[src/rtl/ballot_controller.sv]
// ballot_controller: sequences one voter's session on the EVM ballot unit.
// Officer arm edge -> accept exactly one clean candidate press -> hand the
// choice to the tally over valid/ack -> light the confirm LED -> relock.
// Optional feature: define BALLOT_TIMEOUT_EN to drop an unused ARMED session
// back to IDLE after TIMEOUT_CYCLES cycles without an accepted press.
module ballot_controller #(
    parameter int unsigned CONFIRM_CYCLES = 16,
    parameter int unsigned VCNT_W         = 8,
    parameter int unsigned TIMEOUT_CYCLES = 1024
) (
    input  logic              clk,
    input  logic              rst_n,
    input  logic [3:0]        btn,
    input  logic              arm,
    input  logic              close,
    input  logic              tally_ack,
    output logic              vote_valid,
    output logic [1:0]        vote_idx,
    output logic [3:0]        led,
    output logic [2:0]        rgb,
    output logic [VCNT_W-1:0] voter_cnt,
    output logic              poll_closed
);

    localparam int unsigned CW = (CONFIRM_CYCLES > 1) ? $clog2(CONFIRM_CYCLES) : 1;

    localparam logic [2:0] RgbIdle    = 3'b001;
    localparam logic [2:0] RgbArmed   = 3'b010;
    localparam logic [2:0] RgbConfirm = 3'b100;
    localparam logic [2:0] RgbClosed  = 3'b111;

    typedef enum logic [2:0] {
        StIdle,
        StArmed,
        StSend,
        StConfirm,
        StClosed
    } state_t;

    state_t          state;
    logic [3:0]      btn_q;
    logic            arm_q;
    logic            close_pend;
    logic [CW-1:0]   timer;

`ifdef BALLOT_TIMEOUT_EN
    localparam int unsigned TW = (TIMEOUT_CYCLES > 1) ? $clog2(TIMEOUT_CYCLES) : 1;
    logic [TW-1:0]   tmo;
`endif

    logic            btn_onehot;
    logic            press;
    logic            arm_rise;
    logic [1:0]      btn_enc;
    logic            vote_done;
    logic            go_close;
    logic [VCNT_W-1:0] cnt_inc;

    function automatic logic [3:0] idx_to_led(input logic [1:0] idx);
        return 4'b0001 << idx;
    endfunction

    // A press only counts when exactly one button is down and all were up last cycle.
    assign btn_onehot = (btn != 4'b0000) && ((btn & (btn - 4'd1)) == 4'b0000);
    assign press      = btn_onehot && (btn_q == 4'b0000);
    assign arm_rise   = arm && !arm_q;
    assign vote_done  = (state == StSend) && tally_ack;
    assign cnt_inc    = (voter_cnt == {VCNT_W{1'b1}}) ? voter_cnt : voter_cnt + 1'b1;

    // Encode the single pressed button into a candidate index.
    always_comb begin
        btn_enc = 2'd0;
        case (btn)
            4'b0010: btn_enc = 2'd1;
            4'b0100: btn_enc = 2'd2;
            4'b1000: btn_enc = 2'd3;
            default: btn_enc = 2'd0;
        endcase
    end

    // Poll close wins everywhere except an open handshake, which must finish first.
    always_comb begin
        go_close = 1'b0;
        case (state)
            StIdle, StArmed, StConfirm: go_close = close;
            StSend:                     go_close = tally_ack && (close || close_pend);
            default:                    go_close = 1'b0;
        endcase
    end

    // Edge-detect history for the buttons and the officer arm switch.
    always_ff @(posedge clk or negedge rst_n) begin
        if (!rst_n) begin
            btn_q <= 4'hF;
            arm_q <= 1'b0;
        end else begin
            btn_q <= btn;
            arm_q <= arm;
        end
    end

    // Session state machine with registered outputs.
    always_ff @(posedge clk or negedge rst_n) begin
        if (!rst_n) begin
            state       <= StIdle;
            vote_valid  <= 1'b0;
            vote_idx    <= 2'd0;
            led         <= 4'b0000;
            rgb         <= RgbIdle;
            voter_cnt   <= '0;
            poll_closed <= 1'b0;
            close_pend  <= 1'b0;
            timer       <= '0;
`ifdef BALLOT_TIMEOUT_EN
            tmo         <= '0;
`endif
        end else begin
            if (vote_done) begin
                voter_cnt <= cnt_inc;
            end
            if (go_close) begin
                state       <= StClosed;
                vote_valid  <= 1'b0;
                led         <= 4'b0000;
                rgb         <= RgbClosed;
                poll_closed <= 1'b1;
            end else begin
                unique case (state)
                    StIdle: begin
                        if (arm_rise) begin
                            state <= StArmed;
                            rgb   <= RgbArmed;
`ifdef BALLOT_TIMEOUT_EN
                            tmo   <= '0;
`endif
                        end
                    end
                    StArmed: begin
                        if (press) begin
                            state      <= StSend;
                            vote_idx   <= btn_enc;
                            vote_valid <= 1'b1;
                            led        <= idx_to_led(btn_enc);
                            close_pend <= 1'b0;
                        end
`ifdef BALLOT_TIMEOUT_EN
                        // A press on the final cycle is taken above before timing out.
                        else if (tmo == TW'(TIMEOUT_CYCLES - 1)) begin
                            state <= StIdle;
                            rgb   <= RgbIdle;
                        end else begin
                            tmo <= tmo + 1'b1;
                        end
`endif
                    end
                    StSend: begin
                        if (tally_ack) begin
                            state      <= StConfirm;
                            vote_valid <= 1'b0;
                            rgb        <= RgbConfirm;
                            timer      <= CW'(CONFIRM_CYCLES - 1);
                        end else if (close) begin
                            // Remember a close seen mid-handshake; honoured at ack.
                            close_pend <= 1'b1;
                        end
                    end
                    StConfirm: begin
                        if (timer == '0) begin
                            state <= StIdle;
                            led   <= 4'b0000;
                            rgb   <= RgbIdle;
                        end else begin
                            timer <= timer - 1'b1;
                        end
                    end
                    StClosed: begin
                        state <= StClosed;
                    end
                    default: begin
                        state      <= StIdle;
                        vote_valid <= 1'b0;
                        led        <= 4'b0000;
                        rgb        <= RgbIdle;
                    end
                endcase
            end
        end
    end

endmodule

[config.mk]
export PLATFORM = ihp-sg13g2
export DESIGN_NAME = ballot_controller
export DESIGN_NICKNAME = d
export VERILOG_FILES = /design/src/rtl/ballot_controller.sv
export SDC_FILE = /design/constraint.sdc
export NUM_CORES = 1
export LEC_CHECK = 0
export BUFFER_PORTS_ARGS = -buffer_cell sg13g2_buf_2
export CELL_PAD_IN_SITES_DETAIL_PLACEMENT = 0
export CELL_PAD_IN_SITES_GLOBAL_PLACEMENT = 1
export CORE_MARGIN = 35
export CORE_UTILIZATION = 49
export DETAILED_ROUTE_END_ITERATION = 6
export PLACE_DENSITY_LB_ADDON = 0.12
export SLEW_MARGIN = 20
export SYNTH_ARGS = -nofsm -noshare
export SYNTH_HDL_FRONTEND = slang
export SYNTH_SLANG_ARGS = --single-unit
[constraint.sdc]
create_clock -name clk -period 2.6 [get_ports clk]
set_input_delay 0.39 -clock clk [delete_from_list [all_inputs] [get_ports clk]]
set_output_delay 0.39 -clock clk [all_outputs]
set_load 0.005 [all_outputs]
==> insert_results.sql, run 1 <==
INSERT INTO impl_metrics (metric_group, metric, value, unit) VALUES
('power_and_ir_drop', 'power_density', '271', 'nW/um^2'),
('yosys', 'syn-mean-instance-area', '16.8', 'sq um'),
('yosys', 'synth-seq-cells', '32', ''),
('yosys', 'netlist_area', '3130', 'sq um'),
('detailed_routing', 'vias', '1390', ''),
('yosys', 'yosysSeqAreaShare', '50.0', '%'),
('detailed_routing', 'drt-vias-per-instance', '6.12', ''),
('detailed_routing', 'wl', '5.87', 'mm'),
('hold_path', 'number_of_cells_traversed_by_the_worst_hold_path', '1', ''),
('layout', 'final_design_area_no_fill', '3460', 'sq um'),
('layout', 'final_cell_mix', 'dfrbpq_1, buf_2, nor2_1, o21ai_1', ''),
('global_route', 'initial_antenna_violation_count', '0', ''),
('die', 'design.core.area', '6020', 'sq um'),
('critical_path', 'rr_worst_depth', '7', ''),
('detailed_routing', 'firstDrtPassIters', '4', ''),
('sta', 'layout_setup_ws', '1280', 'ps'),
('clocking', 'cts-resized-gates', '0', ''),
('yosys', 'synth.yosys.warnings', '1', ''),
('layout', 'final_common_cell', 'dfrbpq_1', ''),
('die', 'floorplan.die_area', '22500', 'sq um'),
('global_route', 'grt-ovfl-total', '0', ''),
('clocking', 'cts_tree', 'built', ''),
('critical_path', 'cp.arrival', '1410', 'ps'),
('sta', 'unrepaired_setup_endpoints_after_global_routing', 'false', ''),
('power_and_ir_drop', 'vdd_ir_drop_max', '1.66', 'mV'),
('sta', 'final_critical_path_required_period', '1320', 'ps'),
('critical_path', 'cp.required', '2690', 'ps'),
('yosys', 'post_synthesis_instance_total', '187', ''),
('hold_path', 'min-delay-path-class', 'in2reg', ''),
('clocking', 'clkLatencyLatePin', '220', 'ps'),
('placement', 'port_buffers', '27', ''),
('layout', 'layoutNonFillerInstCount', '227', ''),
('outcome', 'outcome', 'complete, no violations', ''),
('sta', 'setup_viol', '0', ''),
('clocking', 'cts.htree.levels', '3', ''),
('clocking', 'numClockSinks', '32', ''),
('layout', 'post_route_cells_drive_above_1_share', '18.9', '%'),
('critical_path', 'timing.critical_path.to_type', 'flip-flop', ''),
('clocking', 'tritoncts_buffers', '9', ''),
('clocking', 'cts_hold_buffers', '0', ''),
('layout', 'final_net_count', '238', ''),
('detailed_routing', 'post_route_antenna_net_violation_count', '0', ''),
('placement', 'routabilityCongestion', '0.517', ''),
('die', 'initial_utilization', '52.0', '%'),
('sta', 'layout_worst_path_cycle_share', '50.9', '%'),
('sta', 'worst_pin_slew', '258', 'ps'),
('yosys', 'yosys.cell_types.count', '32', ''),
('placement', 'detailedPlacementHpwl', '4.73', 'mm'),
('yosys', 'dominantRegCellSynth', 'dfrbpq_1', ''),
('sta', 'timing_max_transition_violations_final', '0', ''),
('detailed_routing', 'avgRoutedWirePerCell', '25.9', 'um'),
('sta', 'timing.setup.tns', '0', 'ps'),
('critical_path', 'critical_path_peak_fanout', '8', ''),
('critical_path', 'path_class', 'reg2reg', ''),
('clocking', 'path_clk_slew', '40', 'ps'),
('clocking', 'cts.root.buffer_cell', 'buf_4', ''),
('sta', 'clock_skew', '7.08', 'ps'),
('layout', 'antenna_cells', '0', ''),
('critical_path', 'timing.critical_path.from_type', 'flip-flop', ''),
('placement', 'placedCellCount', '218', ''),
('die', 'io_pins', '28', ''),
('detailed_routing', 'drc', '0', ''),
('placement', 'dpl_cell_area', '3330', 'sq um'),
('layout', 'synthToLayoutAreaGrowth', '10.3', '%'),
('global_route', 'wire_length_of_the_first_global_routing_pass', '8.85', 'mm'),
('clocking', 'worst_case_clock_buffer_depth', '2', ''),
('die', 'num_rows', '20', ''),
('global_route', 'grt_usage', '3.62', '%'),
('global_route', 'grt_pass1_vias', '1397', ''),
('die', 'chipWidth', '150', 'um'),
('yosys', 'synthesis.nets', '196', ''),
('sta', 'timing_hold_violations_final', '0', ''),
('die', 'n_tap_cell', '0', ''),
('flow_run', 'cap_violations', '0', ''),
('sta', 'maxClockFrequency', '0.756', 'GHz'),
('power_and_ir_drop', 'leakagePower', '175', 'nW'),
('clocking', 'cts_setup_buffers', '0', ''),
('global_route', 'grt_start_max_net_pins', '9', ''),
('detailed_routing', 'drt_first_iter_violations', '123', ''),
('layout', 'post-route-util', '57.4', '%'),
('sta', 'pins_over_their_fanout_limit', '0', ''),
('placement', 'worst_setup_slack_post_dpl', '1130', 'ps'),
('sta', 'worst_slew_margin_rel', '89.7', '%'),
('die', 'die_h', '150', 'um');
## cell type report
type                       count  area (sq um)
clock buffer                   9           131
timing repair buffer          37           318
multi-input combinational    136          1370
inverter                      13          70.8
fill                         340          2570
sequential                    32          1570
## cells by family after synthesis
kind of cell	synth area share, %
compound gates	14.1
xor+xnor	3.24
buf+inv	6.25
flops	50.0
mux	3.47
simple gates	22.9
## report_power, final
group / internal, mW / switching [mW] / total (mW)
sequential: 0.660 / 0.00349 / 0.664
combinational: 0.0124 / 0.0213 / 0.0337
clock: 0.126 / 0.114 / 0.240
## metal layers
layer / wire length (um) / GRT usage (%) / vias up
Metal3: 2830 / 6.28 / 12
Metal1: - / - / 750
Metal4: 59 / 0 / 0
Metal5: 0 / 0 / -
Metal2: 2980 / 8.39 / 628
## cell usage after synthesis, types with 6 or more instances
cell type  instances  area [sq um]
dfrbpq_1          32          1570
nand2_1           13          94.3
a21o_1             6          76.2
nand2b_1          10          90.7
nor2b_1            7          63.5
a21oi_1           10          90.7
mux2_1             6           109
nor2_1            18           131
nand3_1            8          72.6
o21ai_1           18           163
inv_1             13          70.8
## critical path, cell delays in order (launching register included)
cell and delay [ps]:
dfrbpq_1 230, buf_1 180, nand2b_1 120, nand2b_1 190
or2_1 170, nor4_1 120, nand2b_1 100, a221oi_1 60
## sequential cells by signal, summed over array words and instances, names as in the netlist
| signal | flops |
|---|---|
| rgb | 3 |
| vote_valid | 1 |
| close_pend | 1 |
| state | 3 |
| btn_q | 4 |
| arm_q | 1 |
| poll_closed | 1 |
| voter_cnt | 8 |
| led | 4 |
| timer | 4 |
| vote_idx | 2 |
## worst paths after layout
kind / to / start / slack, ps
min in group asynchronous: timer[1] / rst_n / 370
worst min register to register: rgb[2] / rgb[2] / 290
worst min-delay path: arm_q / arm / 270
max in group asynchronous: rgb[2] / rst_n / 1680
worst max register to register: vote_idx[0] / state[0] / 1280
worst max-delay path: vote_idx[0] / state[0] / 1280
## stage by stage
stage	hold slack [ps]	total power, mW
after floorplan	271	0.686
after global placement	277	0.704
after detailed placement	284	0.705
after CTS	257	0.946
after global routing	241	0.967
final	268	0.938
Note: power is estimated with default switching activity, not from simulation.
==> run 2, diff against run 1 <==
--- a/config.mk
+++ b/config.mk
@@ -9,7 +9,7 @@
 export CELL_PAD_IN_SITES_DETAIL_PLACEMENT = 0
 export CELL_PAD_IN_SITES_GLOBAL_PLACEMENT = 1
 export CORE_MARGIN = 35
-export CORE_UTILIZATION = 49
+export CORE_UTILIZATION = 45
 export DETAILED_ROUTE_END_ITERATION = 6
 export PLACE_DENSITY_LB_ADDON = 0.12
 export SLEW_MARGIN = 20
==> constraint.sdc (replaced) <==
create_clock -name clk -period 1.27 [get_ports clk]
set_input_delay 0.1905 -clock clk [delete_from_list [all_inputs] [get_ports clk]]
set_output_delay 0.1905 -clock clk [all_outputs]
set_load 0.005 [all_outputs]
==> insert_results.sql, run 2 (synthesized netlist as in run 1, its figures left out) <==
INSERT INTO impl_metrics (metric_group, metric, value, unit) VALUES
('sta', 'worst_slew_margin_rel', '89.8', '%'),
('critical_path', 'timing.critical_path.from_type', 'flip-flop', ''),
('layout', 'final_net_count', '243', ''),
('power_and_ir_drop', 'design_power_total', '1.92', 'mW'),
('die', 'design.core.area', '6590', 'sq um'),
('clocking', 'path_clk_slew', '40', 'ps'),
('sta', 'unrepaired_setup_endpoints_after_global_routing', 'false', ''),
('sta', 'pins_over_their_fanout_limit', '0', ''),
('sta', 'final_critical_path_required_period', '1200', 'ps'),
('placement', 'port_buffers', '27', ''),
('critical_path', 'critPathSlowestCell', 'dfrbpq_1', ''),
('die', 'num_rows', '21', ''),
('global_route', 'gr-usage-metal4', '0', '%'),
('die', 'io_pins', '28', ''),
('die', 'die_h', '153', 'um'),
('critical_path', 'path_class', 'reg2reg', ''),
('layout', 'post-route-util', '53.1', '%'),
('sta', 'hold-worst-slack', '59.0', 'ps'),
('critical_path', 'regToRegSetupSlack', '70', 'ps'),
('global_route', 'grt_pass1_vias', '1444', ''),
('layout', 'max_reg_flops', '8', ''),
('layout', 'final_design_area_no_fill', '3500', 'sq um'),
('clocking', 'cts_hold_buffers', '0', ''),
('detailed_routing', 'drt-vias-per-instance', '6.27', ''),
('global_route', 'grt_util_metal3', '6.03', '%'),
('clocking', 'cts_tree', 'built', ''),
('detailed_routing', 'vias', '1454', ''),
('clocking', 'cts.root.buffer_cell', 'buf_4', ''),
('sta', 'clock_skew', '4.04', 'ps'),
('hold_path', 'number_of_cells_traversed_by_the_worst_hold_path', '1', ''),
('layout', 'antenna_cells', '0', ''),
('sta', 'layout_worst_path_cycle_share', '94.9', '%'),
('critical_path', 'cp.arrival', '1300', 'ps'),
('hold_path', 'min-delay-path-class', 'in2reg', ''),
('global_route', 'wire_length_of_the_first_global_routing_pass', '9.14', 'mm'),
('global_route', 'initial_antenna_violation_count', '0', ''),
('placement', 'routabilityCongestion', '0.492', ''),
('layout', 'final_common_cell', 'dfrbpq_1', ''),
('critical_path', 'worstPathCellList', 'buf_2 -> nand2b_1 -> nand2b_1 -> or2_1 -> nor4_1 -> nand2b_1 -> a221oi_1', ''),
('clocking', 'numClockSinks', '32', ''),
('sta', 'worst_pin_slew', '255', 'ps'),
('power_and_ir_drop', 'power_density', '549', 'nW/um^2'),
('layout', 'final_cell_mix', 'dfrbpq_1, buf_2, nor2_1, o21ai_1', ''),
('critical_path', 'timing.rr.start', 'state[1]', ''),
('critical_path', 'cell_family_with_the_largest_share_of_critical_path_delay', 'simple AND/OR/NAND/NOR gates', ''),
('placement', 'detailedPlacementHpwl', '4.81', 'mm'),
('sta', 'timing_hold_violations_final', '0', ''),
('sta', 'setup_viol', '0', ''),
('detailed_routing', 'post_route_antenna_net_violation_count', '0', ''),
('critical_path', 'r2r-end', 'vote_idx[0]', ''),
('sta', 'timing_max_transition_violations_final', '0', ''),
('detailed_routing', 'firstDrtPassIters', '4', ''),
('global_route', 'grt_usage', '3.48', '%'),
('global_route', 'global_route.usage.metal2', '8.10', '%'),
('clocking', 'clkLatencyLatePin', '220', 'ps'),
('critical_path', 'path_common_cell', 'nand2b_1', ''),
('sta', 'maxClockFrequency', '0.830', 'GHz'),
('detailed_routing', 'drc', '0', ''),
('layout', 'post_route_cells_drive_above_1_share', '19.8', '%'),
('hold_path', 'timing.hold.worst.start', 'arm', ''),
('global_route', 'grt_start_max_net_pins', '9', ''),
('sta', 'timing.setup.tns', '0', 'ps'),
('critical_path', 'timing.critical_path.to_type', 'flip-flop', ''),
('critical_path', 'rr_worst_depth', '7', ''),
('detailed_routing', 'avgRoutedWirePerCell', '25.8', 'um'),
('clocking', 'tritoncts_buffers', '9', ''),
('global_route', 'grt-ovfl-total', '0', ''),
('detailed_routing', 'wl', '5.99', 'mm'),
('detailed_routing', 'drt_first_iter_violations', '85', ''),
('layout', 'regMostFlops', 'voter_cnt', ''),
('critical_path', 'worst-path-buf-inv', '1', ''),
('die', 'n_tap_cell', '0', ''),
('hold_path', 'whs_endpoint', 'arm_q', ''),
('critical_path', 'critical_path_peak_fanout', '7', ''),
('detailed_routing', 'metal3_wl_post_dr', '2.93', 'mm'),
('detailed_routing', 'metal2_length', '2.97', 'mm'),
('die', 'chipWidth', '153', 'um'),
('die', 'floorplan.die_area', '23500', 'sq um'),
('layout', 'synthToLayoutAreaGrowth', '11.6', '%'),
('global_route', 'grt_busiest_layer', 'Metal2', ''),
('clocking', 'worst_case_clock_buffer_depth', '2', ''),
('power_and_ir_drop', 'vdd_ir_drop_max', '2.36', 'mV'),
('flow_run', 'cap_violations', '0', ''),
('placement', 'dpl_cell_area', '3350', 'sq um'),
('critical_path', 'cp.required', '1370', 'ps'),
('outcome', 'outcome', 'complete, no violations', ''),
('die', 'initial_utilization', '47.5', '%'),
('critical_path', 'max_stage_delay', '220', 'ps'),
('clocking', 'cts.htree.levels', '3', ''),
('power_and_ir_drop', 'leakagePower', '208', 'nW'),
('detailed_routing', 'total_length_of_routed_metal4_wires', '95', 'um');
run 2: changes by cell type in the layout (fill, tap and decap cells not counted):
cell	previous run	this run
buf_2	27	30
buf_1	10	12
run 2: how the worst max path moves through the flow:
stage	start	end	cells after the start
after CTS	state[0]	vote_idx[0]	7
after global routing	state[1]	vote_idx[0]	7
after global placement	tally_ack	state[0]	7
after detailed placement	state[1]	led[0]	5
final	state[1]	vote_idx[0]	7
after floorplan	state[1]	state[0]	8
run 2: report_power, final:
group | internal (mW) | total, mW | switching (mW)
combinational | 0.0258 | 0.0711 | 0.0453
clock | 0.258 | 0.490 | 0.231
sequential | 1.35 | 1.36 | 0.00732
total | 1.64 | 1.92 | 0.284
run 2: worst register-to-register path, stage delays in order (launching register included):
cell	delay, ps
dfrbpq_1	220
buf_2	120
nand2b_1	120
nand2b_1	130
or2_1	160
nor4_1	150
nand2b_1	110
a221oi_1	60
run 2: stage by stage:
stage	instances	worst slack, ps
floorplan	187	172
global route	232	0.733
finish	232	65.3
detailed placement	222	82.1
CTS	231	66.2
global placement	222	85.1
run 2: layout make-up:
| type | instances | area, sq um |
|---|---|---|
| Clock buffer | 9 | 131 |
| Multi-Input combinational cell | 136 | 1370 |
| Inverter | 13 | 70.8 |
| Timing Repair Buffer | 42 | 359 |
| Fill cell | 387 | 3090 |
| Sequential cell | 32 | 1570 |
run 2: what timing repair did:
| item | in CTS | in global routing |
|---|---|---|
| setup buffers | 0 | 1 |
| endpoints found under the setup margin | 0 | 5 |
| hold endpoints to repair | 0 | 0 |
| gates resized for setup | 0 | 2 |
run 2: layer usage:
layer   vias to the layer above  share of wire [%]
Metal1                      758                  -
Metal2                      672                 50
Metal3                       24                 49
Metal4                        0                1.6
Metal5                        -                  0
==> run 3, diff against run 2 <==
--- a/config.mk
+++ b/config.mk
@@ -5,11 +5,12 @@
 export SDC_FILE = /design/constraint.sdc
 export NUM_CORES = 1
 export LEC_CHECK = 0
+export ABC_AREA = 1
 export BUFFER_PORTS_ARGS = -buffer_cell sg13g2_buf_2
 export CELL_PAD_IN_SITES_DETAIL_PLACEMENT = 0
 export CELL_PAD_IN_SITES_GLOBAL_PLACEMENT = 1
 export CORE_MARGIN = 35
-export CORE_UTILIZATION = 45
+export CORE_UTILIZATION = 44
 export DETAILED_ROUTE_END_ITERATION = 6
 export PLACE_DENSITY_LB_ADDON = 0.12
 export SLEW_MARGIN = 20
==> insert_results.sql, run 3 <==
INSERT INTO impl_metrics (metric_group, metric, value, unit) VALUES
('sta', 'setup_viol', '0', ''),
('die', 'io_pins', '28', ''),
('layout', 'max_reg_flops', '8', ''),
('layout', 'final_design_area_no_fill', '3460', 'sq um'),
('critical_path', 'max_stage_delay', '250', 'ps'),
('power_and_ir_drop', 'internal-power', '1.61', 'mW'),
('clocking', 'cts_hold_buffers', '0', ''),
('critical_path', 'timing.critical_path.from_type', 'flip-flop', ''),
('placement', 'dpl_cell_area', '3310', 'sq um'),
('placement', 'worst_setup_slack_post_dpl', '96.8', 'ps'),
('die', 'floorplan.die_area', '23300', 'sq um'),
('hold_path', 'min-delay-path-class', 'in2reg', ''),
('outcome', 'outcome', 'complete, no violations', ''),
('yosys', 'synth-seq-cells', '32', ''),
('die', 'n_tap_cell', '0', ''),
('sta', 'unrepaired_setup_endpoints_after_global_routing', 'true', ''),
('layout', 'regMostFlops', 'voter_cnt', ''),
('layout', 'post_route_cells_drive_above_1_share', '24.1', '%'),
('clocking', 'cts_tree', 'built', ''),
('global_route', 'grt_start_max_net_pins', '9', ''),
('critical_path', 'timing.critical_path.to_type', 'flip-flop', ''),
('placement', 'routabilityCongestion', '0.509', ''),
('sta', 'maxClockFrequency', '0.854', 'GHz'),
('detailed_routing', 'vias', '1419', ''),
('yosys', 'synth_most_common_cell', 'nand2_1', ''),
('critical_path', 'worstPathCellList', 'nand4_1 -> nand2_1 -> nand3_1 -> buf_2 -> o21ai_1 -> nand3_1 -> nand2_1', ''),
('power_and_ir_drop', 'design_power_total', '1.87', 'mW'),
('critical_path', 'critical_path_peak_fanout', '8', ''),
('flow_run', 'cap_violations', '0', ''),
('global_route', 'grt_pass1_vias', '1458', ''),
('sta', 'layout_setup_ws', '98.7', 'ps'),
('global_route', 'grt_usage', '3.34', '%'),
('die', 'num_rows', '21', ''),
('detailed_routing', 'post_route_antenna_net_violation_count', '0', ''),
('critical_path', 'critPathSlowestCell', 'dfrbpq_1', ''),
('sta', 'clock_skew', '3.76', 'ps'),
('yosys', 'synthesis.nets', '212', ''),
('global_route', 'initial_antenna_violation_count', '0', ''),
('clocking', 'path_clk_slew', '40', 'ps'),
('layout', 'final_net_count', '260', ''),
('critical_path', 'cp.required', '1370', 'ps'),
('layout', 'final_cell_mix', 'nand2_1, dfrbpq_1, buf_2', ''),
('power_and_ir_drop', 'clockPowerShare', '25.8', '%'),
('detailed_routing', 'metal3_wl_post_dr', '2.53', 'mm'),
('clocking', 'worst_case_clock_buffer_depth', '2', ''),
('global_route', 'wire_length_of_the_first_global_routing_pass', '8.78', 'mm'),
('clocking', 'cts.htree.levels', '3', ''),
('power_and_ir_drop', 'switching_share', '14.0', '%'),
('sta', 'final_critical_path_required_period', '1170', 'ps'),
('yosys', 'synth_top_cells_by_count', 'nand2_1, dfrbpq_1, inv_1', ''),
('placement', 'port_buffers', '27', ''),
('sta', 'worst_slew_margin_rel', '90.3', '%'),
('yosys', 'cell_accounting_for_the_most_synthesized_area', 'dfrbpq_1', ''),
('detailed_routing', 'metal2_length', '3.03', 'mm'),
('yosys', 'post_synthesis_instance_total', '203', ''),
('yosys', 'syn-mean-instance-area', '14.8', 'sq um'),
('detailed_routing', 'firstDrtPassIters', '4', ''),
('clocking', 'numClockSinks', '32', ''),
('sta', 'timing.setup.tns', '0', 'ps'),
('clocking', 'tritoncts_buffers', '9', ''),
('yosys', 'dominantRegCellSynth', 'dfrbpq_1', ''),
('detailed_routing', 'wl', '5.66', 'mm'),
('placement', 'detailedPlacementHpwl', '4.57', 'mm'),
('layout', 'synthToLayoutAreaGrowth', '15.2', '%'),
('yosys', 'yosysSeqAreaShare', '52.2', '%'),
('die', 'die_h', '153', 'um'),
('sta', 'layout_worst_path_cycle_share', '92.2', '%'),
('power_and_ir_drop', 'power_density', '542', 'nW/um^2'),
('sta', 'timing_hold_violations_final', '0', ''),
('detailed_routing', 'drt_first_iter_violations', '64', ''),
('yosys', 'netlist_area', '3000', 'sq um'),
('global_route', 'grt-ovfl-total', '0', ''),
('critical_path', 'cp.arrival', '1270', 'ps'),
('yosys', 'synth.yosys.warnings', '1', ''),
('power_and_ir_drop', 'power.net_switching', '0.263', 'mW'),
('sta', 'timing_max_transition_violations_final', '0', ''),
('yosys', 'yosys.area.top_type_share', '52.2', '%'),
('layout', 'antenna_cells', '0', ''),
('die', 'initial_utilization', '45.8', '%'),
('detailed_routing', 'avgRoutedWirePerCell', '22.7', 'um'),
('power_and_ir_drop', 'power.sequential.fraction', '71.4', '%'),
('placement', 'placedCellCount', '240', ''),
('die', 'chipWidth', '153', 'um'),
('power_and_ir_drop', 'leakagePower', '209', 'nW'),
('die', 'design.core.area', '6550', 'sq um'),
('yosys', 'ys_top_cells_by_area', 'dfrbpq_1, nand2_1, nand3_1', ''),
('power_and_ir_drop', 'p_comb_share', '2.8', '%'),
('clocking', 'clkLatencyLatePin', '220', 'ps'),
('clocking', 'cts.root.buffer_cell', 'buf_4', ''),
('sta', 'pins_over_their_fanout_limit', '0', ''),
('sta', 'hold-worst-slack', '65.1', 'ps'),
('yosys', 'yosys.cell_types.count', '20', ''),
('detailed_routing', 'drt-vias-per-instance', '5.70', ''),
('sta', 'worst_pin_slew', '243', 'ps'),
('layout', 'final_common_cell', 'nand2_1', ''),
('detailed_routing', 'drc', '0', ''),
('power_and_ir_drop', 'vdd_ir_drop_max', '7.18', 'mV'),
('detailed_routing', 'total_length_of_routed_metal4_wires', '96', 'um'),
('layout', 'post-route-util', '52.8', '%'),
('critical_path', 'path_class', 'reg2reg', ''),
('layout', 'layoutNonFillerInstCount', '249', '');
==> run 3: area by class of cell <==
| type | instances | area, sq um |
|---|---|---|
| Clock buffer | 9 | 131 |
| Fill cell | 381 | 3090 |
| Timing Repair Buffer | 38 | 327 |
| Multi-Input combinational cell | 141 | 1270 |
| Inverter | 29 | 161 |
| Sequential cell | 32 | 1570 |
==> run 3: worst paths after layout <==
kind	start	to	slack, ps	cells past startpoint
max	state[1]	rgb[0]	100	7
min	arm	arm_q	70	1
max reg2reg	state[1]	rgb[0]	100	7
min reg2reg	rgb[1]	rgb[1]	290	2
max in group asynchronous	rst_n	led[3]	760	2
min in group asynchronous	rst_n	led[2]	210	1
==> run 3: cell families after synthesis <==
group           count (synthesis)  share of synthesized area, %
compound gates                 22                          6.83
xor+xnor                        6                          2.90
simple gates                  113                          32.2
flops                          32                          52.2
buf+inv                        30                          5.86
==> run 3: power groups by stage <==
stage / clock network, mW / registers, mW / logic, mW
6_report: 0.483 / 1.34 / 0.0533
5_1_grt: 0.540 / 1.34 / 0.0585
4_1_cts: 0.502 / 1.34 / 0.0536
3_5_place_dp: 0 / 1.35 / 0.0532
3_3_place_gp: 0 / 1.35 / 0.0515
2_1_floorplan: 0 / 1.35 / 0.0208
==> run 3: repair_timing <==
item | CTS | global route
gates resized for setup | 0 | 3
endpoints found under the setup margin | 0 | 8
setup buffers | 0 | 0
==> run 3: critical path, delay by kind of cell (launching register included) <==
family | cells | cell delay [ps]
AND/OR/NAND/NOR | 5 | 540
AO/OA/AOI/OAI | 1 | 110
buffers and inverters | 1 | 140
flip-flops | 1 | 250
==> run 3: per-layer routing <==
metal	GRT usage [%]	up-vias	part of all wire (%)
Metal1	-	764	-
Metal2	8.10	637	54
Metal3	5.52	18	45
Metal4	0	0	1.7
Metal5	0	-	0
